### config.mk
export PLATFORM = asap7
export DESIGN_NAME = mem_port_arbiter
export DESIGN_NICKNAME = d
export VERILOG_FILES = /design/src/rtl/mem_arb_pkg.sv /design/src/rtl/mem_arb_slot.sv /design/src/rtl/mem_port_arbiter.sv
export SDC_FILE = /design/constraint.sdc
export NUM_CORES = 1
export LEC_CHECK = 0
export BUFFER_PORTS_ARGS = -buffer_cell BUFx2_ASAP7_75t_R
export CAP_MARGIN = 15
export CORE_MARGIN = 0.75
export CORE_UTILIZATION = 55
export CORNER = TC
export CTS_BUF_LIST = BUFx16f_ASAP7_75t_R
export CTS_CLUSTER_SIZE = 25
export DETAILED_ROUTE_END_ITERATION = 7
export MAX_ROUTING_LAYER = M5
export PLACE_DENSITY = 0.88
export RECOVER_POWER = 100
export REMOVE_ABC_BUFFERS = 1
export SLEW_MARGIN = 20
export SYNTH_ARGS = -nofsm -noshare
export SYNTH_HDL_FRONTEND = slang
export SYNTH_SLANG_ARGS = --single-unit
### constraint.sdc
# times in ps, capacitances in fF
create_clock -name clk -period 1270 [get_ports clk]
set_clock_uncertainty 20 [all_clocks]
set_input_delay 190.5 -clock clk [delete_from_list [all_inputs] [get_ports clk]]
set_output_delay 190.5 -clock clk [all_outputs]
set_load 5 [all_outputs]
### src/rtl/mem_arb_pkg.sv
// Shared types for the I/D memory port arbiter: request record, FSM states, port ids.
package mem_arb_pkg;

  typedef struct packed {
    logic [31:0] addr;
    logic [3:0]  rmask;
    logic [3:0]  wmask;
    logic [31:0] wdata;
  } mem_req_t;

  typedef enum logic [1:0] {IDLE, ISSUE, WAIT} arb_state_t;

  typedef enum logic {PORT_I, PORT_D} port_id_t;

endpackage

### src/rtl/mem_arb_slot.sv
// One-entry request holding register for a requester port, with protocol-error detection.
module mem_arb_slot
  import mem_arb_pkg::*;
(
  input  logic     clk,
  input  logic     rst,
  input  mem_req_t req_in,
  input  logic     clear,
  output logic     valid,
  output mem_req_t req,
  output logic     err
);

  logic     valid_q, valid_d;
  mem_req_t req_q, req_d;
  logic     new_req, bad, load;

  // A slot completing on this edge counts as free, so back-to-back requests are accepted.
  always_comb begin
    new_req = (req_in.rmask != 4'h0) || (req_in.wmask != 4'h0);
    bad     = (valid_q && !clear)
           || ((req_in.rmask != 4'h0) && (req_in.wmask != 4'h0))
           || (req_in.addr[1:0] != 2'b00);
    load    = new_req && !bad;
    err     = new_req && bad;
    valid_d = load ? 1'b1 : (clear ? 1'b0 : valid_q);
    req_d   = load ? req_in : req_q;
  end

  always_ff @(posedge clk or posedge rst) begin
    if (rst) begin
      valid_q <= 1'b0;
      req_q   <= '0;
    end else begin
      valid_q <= valid_d;
      req_q   <= req_d;
    end
  end

  assign valid = valid_q;
  assign req   = req_q;

endmodule

### src/rtl/mem_port_arbiter.sv
// Round-robin arbiter sharing one single-port memory between I and D requesters,
// one transaction in flight, with a WAIT timeout and a sticky protocol-error flag.
module mem_port_arbiter
  import mem_arb_pkg::*;
#(
  parameter int TIMEOUT_CYCLES = 1024
) (
  input  logic        clk,
  input  logic        rst,
  input  logic [31:0] i_addr,
  input  logic [3:0]  i_rmask,
  output logic [31:0] i_rdata,
  output logic        i_resp,
  input  logic [31:0] d_addr,
  input  logic [3:0]  d_rmask,
  input  logic [3:0]  d_wmask,
  input  logic [31:0] d_wdata,
  output logic [31:0] d_rdata,
  output logic        d_resp,
  output logic [31:0] mem_addr,
  output logic [3:0]  mem_rmask,
  output logic [3:0]  mem_wmask,
  output logic [31:0] mem_wdata,
  input  logic [31:0] mem_rdata,
  input  logic        mem_resp,
  output logic        error
);

  localparam int TW = (TIMEOUT_CYCLES > 2) ? $clog2(TIMEOUT_CYCLES) : 1;

  mem_req_t i_in, d_in, i_req, d_req, sel;
  logic     i_vld, d_vld, i_err, d_err, i_clr, d_clr;

  assign i_in = '{addr: i_addr, rmask: i_rmask, wmask: 4'h0, wdata: 32'h0};
  assign d_in = '{addr: d_addr, rmask: d_rmask, wmask: d_wmask, wdata: d_wdata};

  mem_arb_slot u_slot_i (.clk(clk), .rst(rst), .req_in(i_in), .clear(i_clr),
                         .valid(i_vld), .req(i_req), .err(i_err));
  mem_arb_slot u_slot_d (.clk(clk), .rst(rst), .req_in(d_in), .clear(d_clr),
                         .valid(d_vld), .req(d_req), .err(d_err));

  arb_state_t    state_q, state_d;
  port_id_t      gnt_q, gnt_d, last_q, last_d, pick;
  logic [TW-1:0] timer_q, timer_d;
  logic [31:0]   mem_addr_q, mem_addr_d, mem_wdata_q, mem_wdata_d;
  logic [3:0]    mem_rmask_q, mem_rmask_d, mem_wmask_q, mem_wmask_d;
  logic [31:0]   i_rdata_q, i_rdata_d, d_rdata_q, d_rdata_d;
  logic          i_resp_q, i_resp_d, d_resp_q, d_resp_d, error_q, error_d;
  logic          done, g_is_read;

  always_comb begin
    state_d     = state_q;
    gnt_d       = gnt_q;
    last_d      = last_q;
    timer_d     = timer_q;
    mem_addr_d  = mem_addr_q;
    mem_rmask_d = mem_rmask_q;
    mem_wmask_d = mem_wmask_q;
    mem_wdata_d = mem_wdata_q;
    i_rdata_d   = i_rdata_q;
    d_rdata_d   = d_rdata_q;
    i_resp_d    = 1'b0;
    d_resp_d    = 1'b0;
    error_d     = error_q | i_err | d_err;
    done        = 1'b0;
    pick        = PORT_I;
    sel         = i_req;
    g_is_read   = (gnt_q == PORT_I) ? 1'b1 : (d_req.rmask != 4'h0);

    case (state_q)
      IDLE: begin
        if (mem_resp) error_d = 1'b1;
        if (i_vld || d_vld) begin
          if (i_vld && d_vld) pick = (last_q == PORT_I) ? PORT_D : PORT_I;
          else                pick = i_vld ? PORT_I : PORT_D;
          sel         = (pick == PORT_I) ? i_req : d_req;
          gnt_d       = pick;
          mem_addr_d  = sel.addr;
          mem_rmask_d = sel.rmask;
          mem_wmask_d = sel.wmask;
          mem_wdata_d = sel.wdata;
          state_d     = ISSUE;
        end
      end
      ISSUE: begin
        mem_rmask_d = 4'h0;
        mem_wmask_d = 4'h0;
        timer_d     = '0;
        state_d     = WAIT;
      end
      WAIT: begin
        if (mem_resp) begin
          done = 1'b1;
          if (g_is_read) begin
            if (gnt_q == PORT_I) i_rdata_d = mem_rdata;
            else                 d_rdata_d = mem_rdata;
          end
        end else if (timer_q == TW'(TIMEOUT_CYCLES - 1)) begin
          done    = 1'b1;
          error_d = 1'b1;
          if (gnt_q == PORT_I) i_rdata_d = 32'h0;
          else                 d_rdata_d = 32'h0;
        end else begin
          timer_d = timer_q + TW'(1);
        end
      end
      default: state_d = IDLE;
    endcase

    if (done) begin
      i_resp_d = (gnt_q == PORT_I);
      d_resp_d = (gnt_q == PORT_D);
      last_d   = gnt_q;
      state_d  = IDLE;
    end
  end

  assign i_clr = i_resp_d;
  assign d_clr = d_resp_d;

  always_ff @(posedge clk or posedge rst) begin
    if (rst) begin
      state_q     <= IDLE;
      gnt_q       <= PORT_I;
      last_q      <= PORT_D;
      timer_q     <= '0;
      mem_addr_q  <= '0;
      mem_rmask_q <= '0;
      mem_wmask_q <= '0;
      mem_wdata_q <= '0;
      i_rdata_q   <= '0;
      d_rdata_q   <= '0;
      i_resp_q    <= 1'b0;
      d_resp_q    <= 1'b0;
      error_q     <= 1'b0;
    end else begin
      state_q     <= state_d;
      gnt_q       <= gnt_d;
      last_q      <= last_d;
      timer_q     <= timer_d;
      mem_addr_q  <= mem_addr_d;
      mem_rmask_q <= mem_rmask_d;
      mem_wmask_q <= mem_wmask_d;
      mem_wdata_q <= mem_wdata_d;
      i_rdata_q   <= i_rdata_d;
      d_rdata_q   <= d_rdata_d;
      i_resp_q    <= i_resp_d;
      d_resp_q    <= d_resp_d;
      error_q     <= error_d;
    end
  end

  assign i_rdata   = i_rdata_q;
  assign i_resp    = i_resp_q;
  assign d_rdata   = d_rdata_q;
  assign d_resp    = d_resp_q;
  assign mem_addr  = mem_addr_q;
  assign mem_rmask = mem_rmask_q;
  assign mem_wmask = mem_wmask_q;
  assign mem_wdata = mem_wdata_q;
  assign error     = error_q;

endmodule

==> metrics, run 1 <==
M4 routed WL 667 um; post-CTS resize count 0; root buffer cell BUFx16f; DRT Wirelength 3770 um; post-DP HPWL 2540 um; Ys Warns 1; CP arrival 864 ps; final setup vio count 0; Port Buffers 281; Post-CTS Hold Buffers 0; total power 1.15 mW; CTS Buf Count 15; core footprint 310 sq um; Max Cap Viol 1; synthesized area 172 sq um; Syn Inst Count 1156; Die Area 368 sq um; hold path cells 1; fin. max-slew vios 78; Critical Path Max Stage Delay 271 ps; DRC Markers 0; Slowest-stage cell, CP INVx1; first-pass detailed-route iteration total 4; Die Wd 19.2 um; CTS tree built; ys async rst share 1.00; htree depth 1; placed inst area 203 sq um; Post-CTS Setup Repair Bufs 0; Vert. Die Dim 19.2 um; Yosys reg bits 263; routability cong. 0.666; setup TNS 0 ps; Worst Setup SP rst; Hold Startpoint u_slot_d.req[29]$_DFFE_PP0P_; worst-path cell chain BUFx2 -> INVx1 -> BUFx2 -> BUFx2; Yosys top cell area share 0.580; Critical Path Most Common Cell BUFx2; maximum number of pins on one net before global-route repair 120; Syn Area/Cell 0.149 sq um; Final Cycle Share 0.623; Static Leakage 133 nW; Max clock buf depth 3; routed wire length per instance 2.10 um; vias in the first global route 11700; post-layout util 0.673; initial core utilization 0.554; CP Capture Type async pin; WS Path Type in -> async; outcome finished, violations left; global-route wire length before repair 5910 um; P&R area growth vs syn 21.5%; Finished Cell Area 209 sq um; via-per-instance ratio 6.98; vias 12500; startpoint types input port; Clock transition at path regs 18 ps; Main synth FF type DFFASRHQNx1; share of layout cells above drive strength 1 0.289; unrepaired setup endpoints after global routing false; r2r setup slk 590 ps; Nets 1798; required time worst endpoint 1342 ps; Fin Hold WS 32.4 ps; Peak Freq 1.26 GHz; uppermost routed layer M5; sequential area share after synthesis 0.580; relative slew slack -1.09; GRT Total Usage 0.160; diodes inserted 0; Slew @ Worst Pin 670 ps; Final min period 792 ps; worst r2r src timer_q[0]$_DFFE_PP0P_; Ports 282; Peak VDD IR 1.82 mV; r2r endpoint u_slot_d.req[5]$_DFFE_PP0P_; most frequent cells after synthesis DFFASRHQNx1, INVx1, AO21x1, OA21x2, OR3x1; Final Hold Fails 0; M2 wire length 1220 um; failing checks max-capacitance violations, max-slew violations; clock latency on the worst-skew pair 69 ps; # clock sinks 263; M3 WL 1780 um; area leader, netlist DFFASRHQNx1; critical-path maximum fanout 77; post-synthesis cell type count 32; row count 65; HP Class reg -> reg; total congestion overflow 0; Power per Cell Area 5520 nW/um^2; Worst Hold End mem_wdata[29]$_DFFE_PP0P_; reg2reg path depth 7; Initial DRC Count 434; count leader, synth DFFASRHQNx1; top cells by area, synth DFFASRHQNx1, AO21x1, INVx1, OA21x2, OR3x1; Final ANT Viol Nets 0
layout make-up:
type | count | area, sq um
well taps | 130 | 3.79
repair buffers | 295 | 21.6
tie cells | 263 | 11.5
clock inverters | 10 | 0.904
clock buffers | 15 | 4.81
flip-flops and latches | 263 | 99.7
inverters | 258 | 11.3
multi-input cells | 559 | 55.1
fillers | 1479 | 101
flip-flops by register name, summed over array words and instances (netlist names):
signal,count
u_slot_d.req,72
u_slot_i.req,36
d_rdata,32
i_rdata,32
mem_addr,32
mem_wdata,32
timer_q,10
mem_rmask,4
mem_wmask,4
state_q,2
d_resp,1
error,1
gnt_q,1
i_resp,1
last_q,1
u_slot_d.valid,1
u_slot_i.valid,1
power breakdown:
part / total (mW) / switching [mW] / internal [mW] / leakage (nW)
Clock: 0.171 / 0.0859 / 0.0850 / 8.45
Sequential: 0.452 / 0.0613 / 0.391 / 44.5
Combinational: 0.529 / 0.307 / 0.221 / 80.3
worst max-delay path: cells and delay by family:
| kind | cells | cell delay [ps] |
|---|---|---|
| buffers and inverters | 4 | 601 |
routing by layer:
metal | vias to the layer above | track usage
M4 | 125 | 0.0438
M2 | 6742 | 0.300
M7 | - | -
M3 | 1168 | 0.243
M5 | 0 | 0.0200
M6 | 0 | -
M1 | 4475 | -
layout by cell type (no fill, tap or decap), types with 2 or more instances in the layout:
cell | netlist | routed
AOI21x1 | 6 | 6
OR5x1 | 3 | 3
NOR2x1 | 10 | 11
OAI22x1 | 40 | 40
AO21x2 | 7 | 8
OA211x2 | 33 | 33
AND3x1 | 71 | 71
AND5x1 | 4 | 4
NAND2x1 | 38 | 38
OR3x1 | 73 | 74
OR4x1 | 6 | 6
INVx1 | 257 | 260
AND4x1 | 2 | 2
INVx3 | 0 | 2
OA21x2 | 108 | 108
AND2x2 | 6 | 6
BUFx3 | 4 | 4
INVx2 | 1 | 4
BUFx2 | 71 | 291
AO21x1 | 130 | 129
BUFx16f | 0 | 15
TIEHIx1 | 1 | 263
OAI21x1 | 7 | 7
DFFASRHQNx1 | 263 | 263
AO22x1 | 2 | 2
OR2x2 | 5 | 5
how the worst max path moves through the flow:
stage | endpoint | slack [ps] | cells after the start
after CTS | u_slot_d.req[22]$_DFFE_PP0P_ | 694 | 7
after detailed placement | u_slot_d.req[10]$_DFFE_PP0P_ | 624 | 7
after global routing | mem_wdata[24]$_DFFE_PP0P_ | 441 | 4
after global placement | u_slot_d.req[27]$_DFFE_PP0P_ | 631 | 7
after floorplan | last_q$_DFFE_PP1P_ | 62 | 1
final | mem_wdata[14]$_DFFE_PP0P_ | 478 | 4
cell families after synthesis:
| group | synth area share |
|---|---|
| XOR/XNOR | 0.000934 |
| AO/OA/AOI/OAI | 0.204 |
| buffers and inverters | 0.0980 |
| AND/OR/NAND/NOR | 0.115 |
| other | 0.000255 |
| adder cells (fa/ha/maj) | 0.000764 |
| flip-flops | 0.580 |
through the flow:
stage                     std cells  worst slack (ps)
final                          1793               478
after global routing           1793               441
after CTS                      1792               694
after detailed placement       1767               624
after global placement         1767               631
after floorplan                1343              61.6
Note: power is estimated with default switching activity, not from simulation.
==> run 2: changes to the inputs <==
--- a/config.mk
+++ b/config.mk
@@ -8,13 +8,13 @@
 export BUFFER_PORTS_ARGS = -buffer_cell BUFx2_ASAP7_75t_R
 export CAP_MARGIN = 15
 export CORE_MARGIN = 0.75
-export CORE_UTILIZATION = 55
+export CORE_UTILIZATION = 50
 export CORNER = TC
 export CTS_BUF_LIST = BUFx16f_ASAP7_75t_R
 export CTS_CLUSTER_SIZE = 25
 export DETAILED_ROUTE_END_ITERATION = 7
 export MAX_ROUTING_LAYER = M5
-export PLACE_DENSITY = 0.88
+export PLACE_DENSITY = 0.85
 export RECOVER_POWER = 100
 export REMOVE_ABC_BUFFERS = 1
 export SLEW_MARGIN = 20
==> constraint.sdc (replaced) <==
# times in ps, capacitances in fF
create_clock -name clk -period 662 [get_ports clk]
set_clock_uncertainty 20 [all_clocks]
set_input_delay 99.3 -clock clk [delete_from_list [all_inputs] [get_ports clk]]
set_output_delay 99.3 -clock clk [all_outputs]
set_load 5 [all_outputs]
==> metrics, run 2 (synthesized netlist as in run 1, its figures left out) <==
family with the most delay on the worst path simple AND/OR/NAND/NOR gates; core footprint 340 sq um; Crit path depth 6; failing checks max-capacitance violations, max-slew violations; CTS tree built; total congestion overflow 0; Critical Path End u_slot_d.req[10]$_DFFE_PP0P_; placed inst area 204 sq um; DRT Wirelength 3850 um; post-DP HPWL 2630 um; CP Capture Type flip-flop; most common cell after layout, fill and taps aside BUFx2; Slew @ Worst Pin 629 ps; Finished Cell Area 209 sq um; first-pass detailed-route iteration total 4; worst-path cell chain OR5x1 -> NOR2x1 -> AOI221x1 -> NOR2x1 -> BUFx2 -> OA21x2; register area 99.7 sq um; Max clock buf depth 3; Final Cycle Share 0.777; root buffer cell BUFx16f; Die Wd 20.0 um; outcome finished, violations left; Post-CTS Hold Buffers 0; r2r setup slk 147 ps; final setup vio count 0; Port Buffers 281; vias in the first global route 11500; GRT Total Usage 0.148; row count 68; unrepaired setup endpoints after global routing false; Critical Path Most Common Cell NOR2x1; fill cell count 1712; P&R area growth vs syn 21.6%; hold path cells 2; Initial DRC Count 344; Clock transition at path regs 19 ps; CP arrival 542 ps; vias 12600; post-CTS resize count 0; routed wire length per instance 2.14 um; Final min period 515 ps; global-route wire length before repair 6010 um; startpoint types flip-flop; worst r2r src timer_q[0]$_DFFE_PP0P_; initial core utilization 0.505; commonest cells after routing, fill and taps aside BUFx2, DFFASRHQNx1, TIEHIx1; diodes inserted 0; relative slew slack -0.965; DRC Markers 0; Vert. Die Dim 20.0 um; Worst Setup SP timer_q[0]$_DFFE_PP0P_; Power per Cell Area 10500 nW/um^2; Largest register FFs 72; Peak Freq 1.94 GHz; htree depth 1; crit path buf inv count 1; pre-CTS setup slack 215 ps; reg2reg path depth 6; CTS Buf Count 15; share of layout cells above drive strength 1 0.290; final setup margin 147 ps; fin. max-slew vios 73; Die Area 401 sq um; Nets 1798; critical-path maximum fanout 52; Static Leakage 134 nW; Peak VDD IR 3.28 mV; maximum number of pins on one net before global-route repair 80; HP Class in -> reg; clock latency on the worst-skew pair 69 ps; Multi-input gate area 55.1 sq um; Slowest-stage cell, CP BUFx2; Max Cap Viol 1; via-per-instance ratio 7.00; required time worst endpoint 689 ps; routability cong. 0.680; post-layout util 0.614; Ports 282; Final ANT Viol Nets 0; Critical Path Max Stage Delay 119 ps; Final Hold Fails 0; WS Path Type reg -> reg; # clock sinks 263; Post-CTS Setup Repair Bufs 0; setup TNS 0 ps; r2r endpoint u_slot_d.req[10]$_DFFE_PP0P_
run 2: cell count changes in the layout (fill, tap and decap cells not counted):
cell and change:
BUFx2 -2, BUFx6f +2, CKINVDCx10 -1, INVx3 +1
INVx8 +1, OR3x1 -1, OR3x2 +1
run 2: final cells by class:
class,instances,area share
multi-input combinational,559,0.264
clock buffer,15,0.0230
tie,263,0.0551
timing repair buffer,295,0.104
tap,136,0.0190
clock inverter,11,0.00370
sequential,263,0.477
inverter,258,0.0540
run 2: layer usage:
layer | share of wire | track usage | routed length [um] | vias to the layer above
M1 | - | - | - | 4476
M2 | 0.32 | 0.271 | 1250 | 6827
M3 | 0.47 | 0.223 | 1810 | 1175
M4 | 0.18 | 0.0480 | 690 | 124
M5 | 0.027 | 0.0186 | 103 | 0
M6 | 0 | - | 0 | 0
M7 | 0 | - | 0 | -
run 2: per-stage QoR:
step	power, mW	std cells	hold WS [ps]
5_1_grt	2.27	1800	28.3
4_1_cts	2.20	1800	29.6
3_3_place_gp	1.86	1774	35.1
3_5_place_dp	1.88	1774	35.7
6_report	2.20	1800	30.4
2_1_floorplan	1.68	1343	33.6
run 2: where the power goes:
group	total [mW]	switching, mW	internal (mW)
sequential	0.863	0.115	0.748
combinational	1.01	0.588	0.421
clock	0.326	0.164	0.163
total	2.20	0.867	1.33
run 2: how the worst min path moves through the flow:
stage | start | end | slack, ps
detailed placement | u_slot_i.req[40]$_DFFE_PP0P_ | u_slot_i.req[40]$_DFFE_PP0P_ | 36
CTS | i_addr[20] | u_slot_i.req[60]$_DFFE_PP0P_ | 30
finish | i_addr[2] | u_slot_i.req[42]$_DFFE_PP0P_ | 30
floorplan | u_slot_i.req[40]$_DFFE_PP0P_ | u_slot_i.req[40]$_DFFE_PP0P_ | 34
global placement | u_slot_i.req[41]$_DFFE_PP0P_ | u_slot_i.req[41]$_DFFE_PP0P_ | 35
global route | i_addr[28] | u_slot_i.req[68]$_DFFE_PP0P_ | 28
run 2: worst reg2reg max path: cells and delay by family (launching register included):
kind | cells | stage delay (ps)
compound gates | 2 | 93
buf+inv | 1 | 125
flops | 1 | 81
simple gates | 3 | 175
==> run 3: changes to the inputs <==
==> constraint.sdc (replaced) <==
# times in ps, capacitances in fF
create_clock -name clk -period 460 [get_ports clk]
set_clock_uncertainty 20 [all_clocks]
set_input_delay 69 -clock clk [delete_from_list [all_inputs] [get_ports clk]]
set_output_delay 69 -clock clk [all_outputs]
set_load 5 [all_outputs]
==> metrics, run 3 (synthesized netlist as in run 1, its figures left out) <==
outcome finished, violations left; failing checks max-slew violations; Static Leakage 138 nW; CP arrival 442 ps; setup TNS 0 ps; row count 68; r2r setup slk 46 ps; Final ANT Viol Nets 0; Final min period 414 ps; Die Area 401 sq um; fill cell count 1602; global-route wire length before repair 6170 um; share of layout cells above drive strength 1 0.306; Die Wd 20.0 um; initial core utilization 0.505; relative slew slack -0.0820; DRT Wirelength 3930 um; post-CTS resize count 0; Post-Layout Cell Count 1835; Power per Cell Area 15200 nW/um^2; Post-CTS Setup Repair Bufs 0; Fin Hold WS 2.31 ps; CTS Buf Count 16; Peak Freq 2.42 GHz; root buffer cell BUFx16f; HP Class in -> reg; routability cong. 0.628; WS Path Type reg -> reg; reg2reg path depth 5; critical-path maximum fanout 68; Final Hold Fails 0; placed inst area 205 sq um; maximum number of pins on one net before global-route repair 72; Worst Setup SP u_slot_d.valid$_DFFE_PP0P_; vias in the first global route 12000; DRC Markers 0; total congestion overflow 0; most common cell after layout, fill and taps aside BUFx2; P&R area growth vs syn 23.8%; Worst Hold End u_slot_i.req[59]$_DFFE_PP0P_; GRT Total Usage 0.152; fin. max-slew vios 51; hold path cells 2; Placed Cells 1783; required time worst endpoint 488 ps; Slew @ Worst Pin 346 ps; Vert. Die Dim 20.0 um; Max clock buf depth 3; final setup vio count 0; Nets 1832; core footprint 340 sq um; Ports 282; r2r endpoint mem_addr[18]$_DFFE_PP0P_; Peak VDD IR 6.33 mV; worst r2r src u_slot_d.valid$_DFFE_PP0P_; Clock transition at path regs 17 ps; Initial DRC Count 295; startpoint types flip-flop; unrepaired setup endpoints after global routing false; Finished Cell Area 213 sq um; Hold Startpoint i_addr[19]; Final Cycle Share 0.900; vias 12800; Post-CTS Hold Buffers 20; post-DP HPWL 2660 um; # clock sinks 263; Max Cap Viol 0; commonest cells after routing, fill and taps aside BUFx2, DFFASRHQNx1, TIEHIx1; via-per-instance ratio 6.96; CP Capture Type flip-flop; Port Buffers 281; routed wire length per instance 2.14 um; first-pass detailed-route iteration total 4; htree depth 1; Largest register FFs 72; CTS tree built; clock latency on the worst-skew pair 70 ps; diodes inserted 0
## run 3: critical path: stages (launching register included)
cell and delay, ps:
DFFASRHQNx1 71, INVx1 25, AO21x2 28, BUFx2 107
OA211x2 66, AO21x1 18
## run 3: how the worst max path moves through the flow
stage | endpoint | slack, ps | cells past startpoint
floorplan | last_q$_DFFE_PP1P_ | -627 | 1
global placement | error$_DFF_PP0_ | 54 | 6
detailed placement | error$_DFF_PP0_ | 49 | 6
CTS | error$_DFF_PP0_ | 46 | 6
global route | mem_addr[30]$_DFFE_PP0P_ | 33 | 5
finish | mem_addr[18]$_DFFE_PP0P_ | 46 | 5
## run 3: final cells by class
class	instances	area (sq um)	area share
inverter	258	11.3	0.0534
clock inverter	11	1.15	0.00542
timing repair buffer	328	24.3	0.114
tie	263	11.5	0.0541
clock buffer	17	5.45	0.0257
tap	136	3.97	0.0187
multi-input combinational	559	55.1	0.259
sequential	263	99.7	0.469
## run 3: stage by stage
stage	utilization	setup WS, ps	total power, mW
finish	0.625	46.2	3.22
global route	0.625	33.0	3.32
CTS	0.626	46.2	3.23
detailed placement	0.603	49.4	2.71
global placement	0.603	53.9	2.68
floorplan	-	-627	2.41
## run 3: layer usage
layer / wire [um] / GRT usage / up-vias
M1: - / - / 4545
M5: 112 / 0.0209 / 0
M4: 673 / 0.0440 / 123
M7: 0 / - / -
M6: 0 / - / 0
M2: 1280 / 0.273 / 6869
M3: 1860 / 0.236 / 1236
## run 3: where the power goes
| part | switching (mW) | internal, mW | total [mW] | leakage [nW] |
|---|---|---|---|---|
| Sequential | 0.165 | 1.08 | 1.24 | 44.5 |
| Combinational | 0.850 | 0.614 | 1.46 | 84.1 |
| Clock | 0.251 | 0.267 | 0.518 | 9.79 |
| Total | 1.27 | 1.96 | 3.22 | 138 |
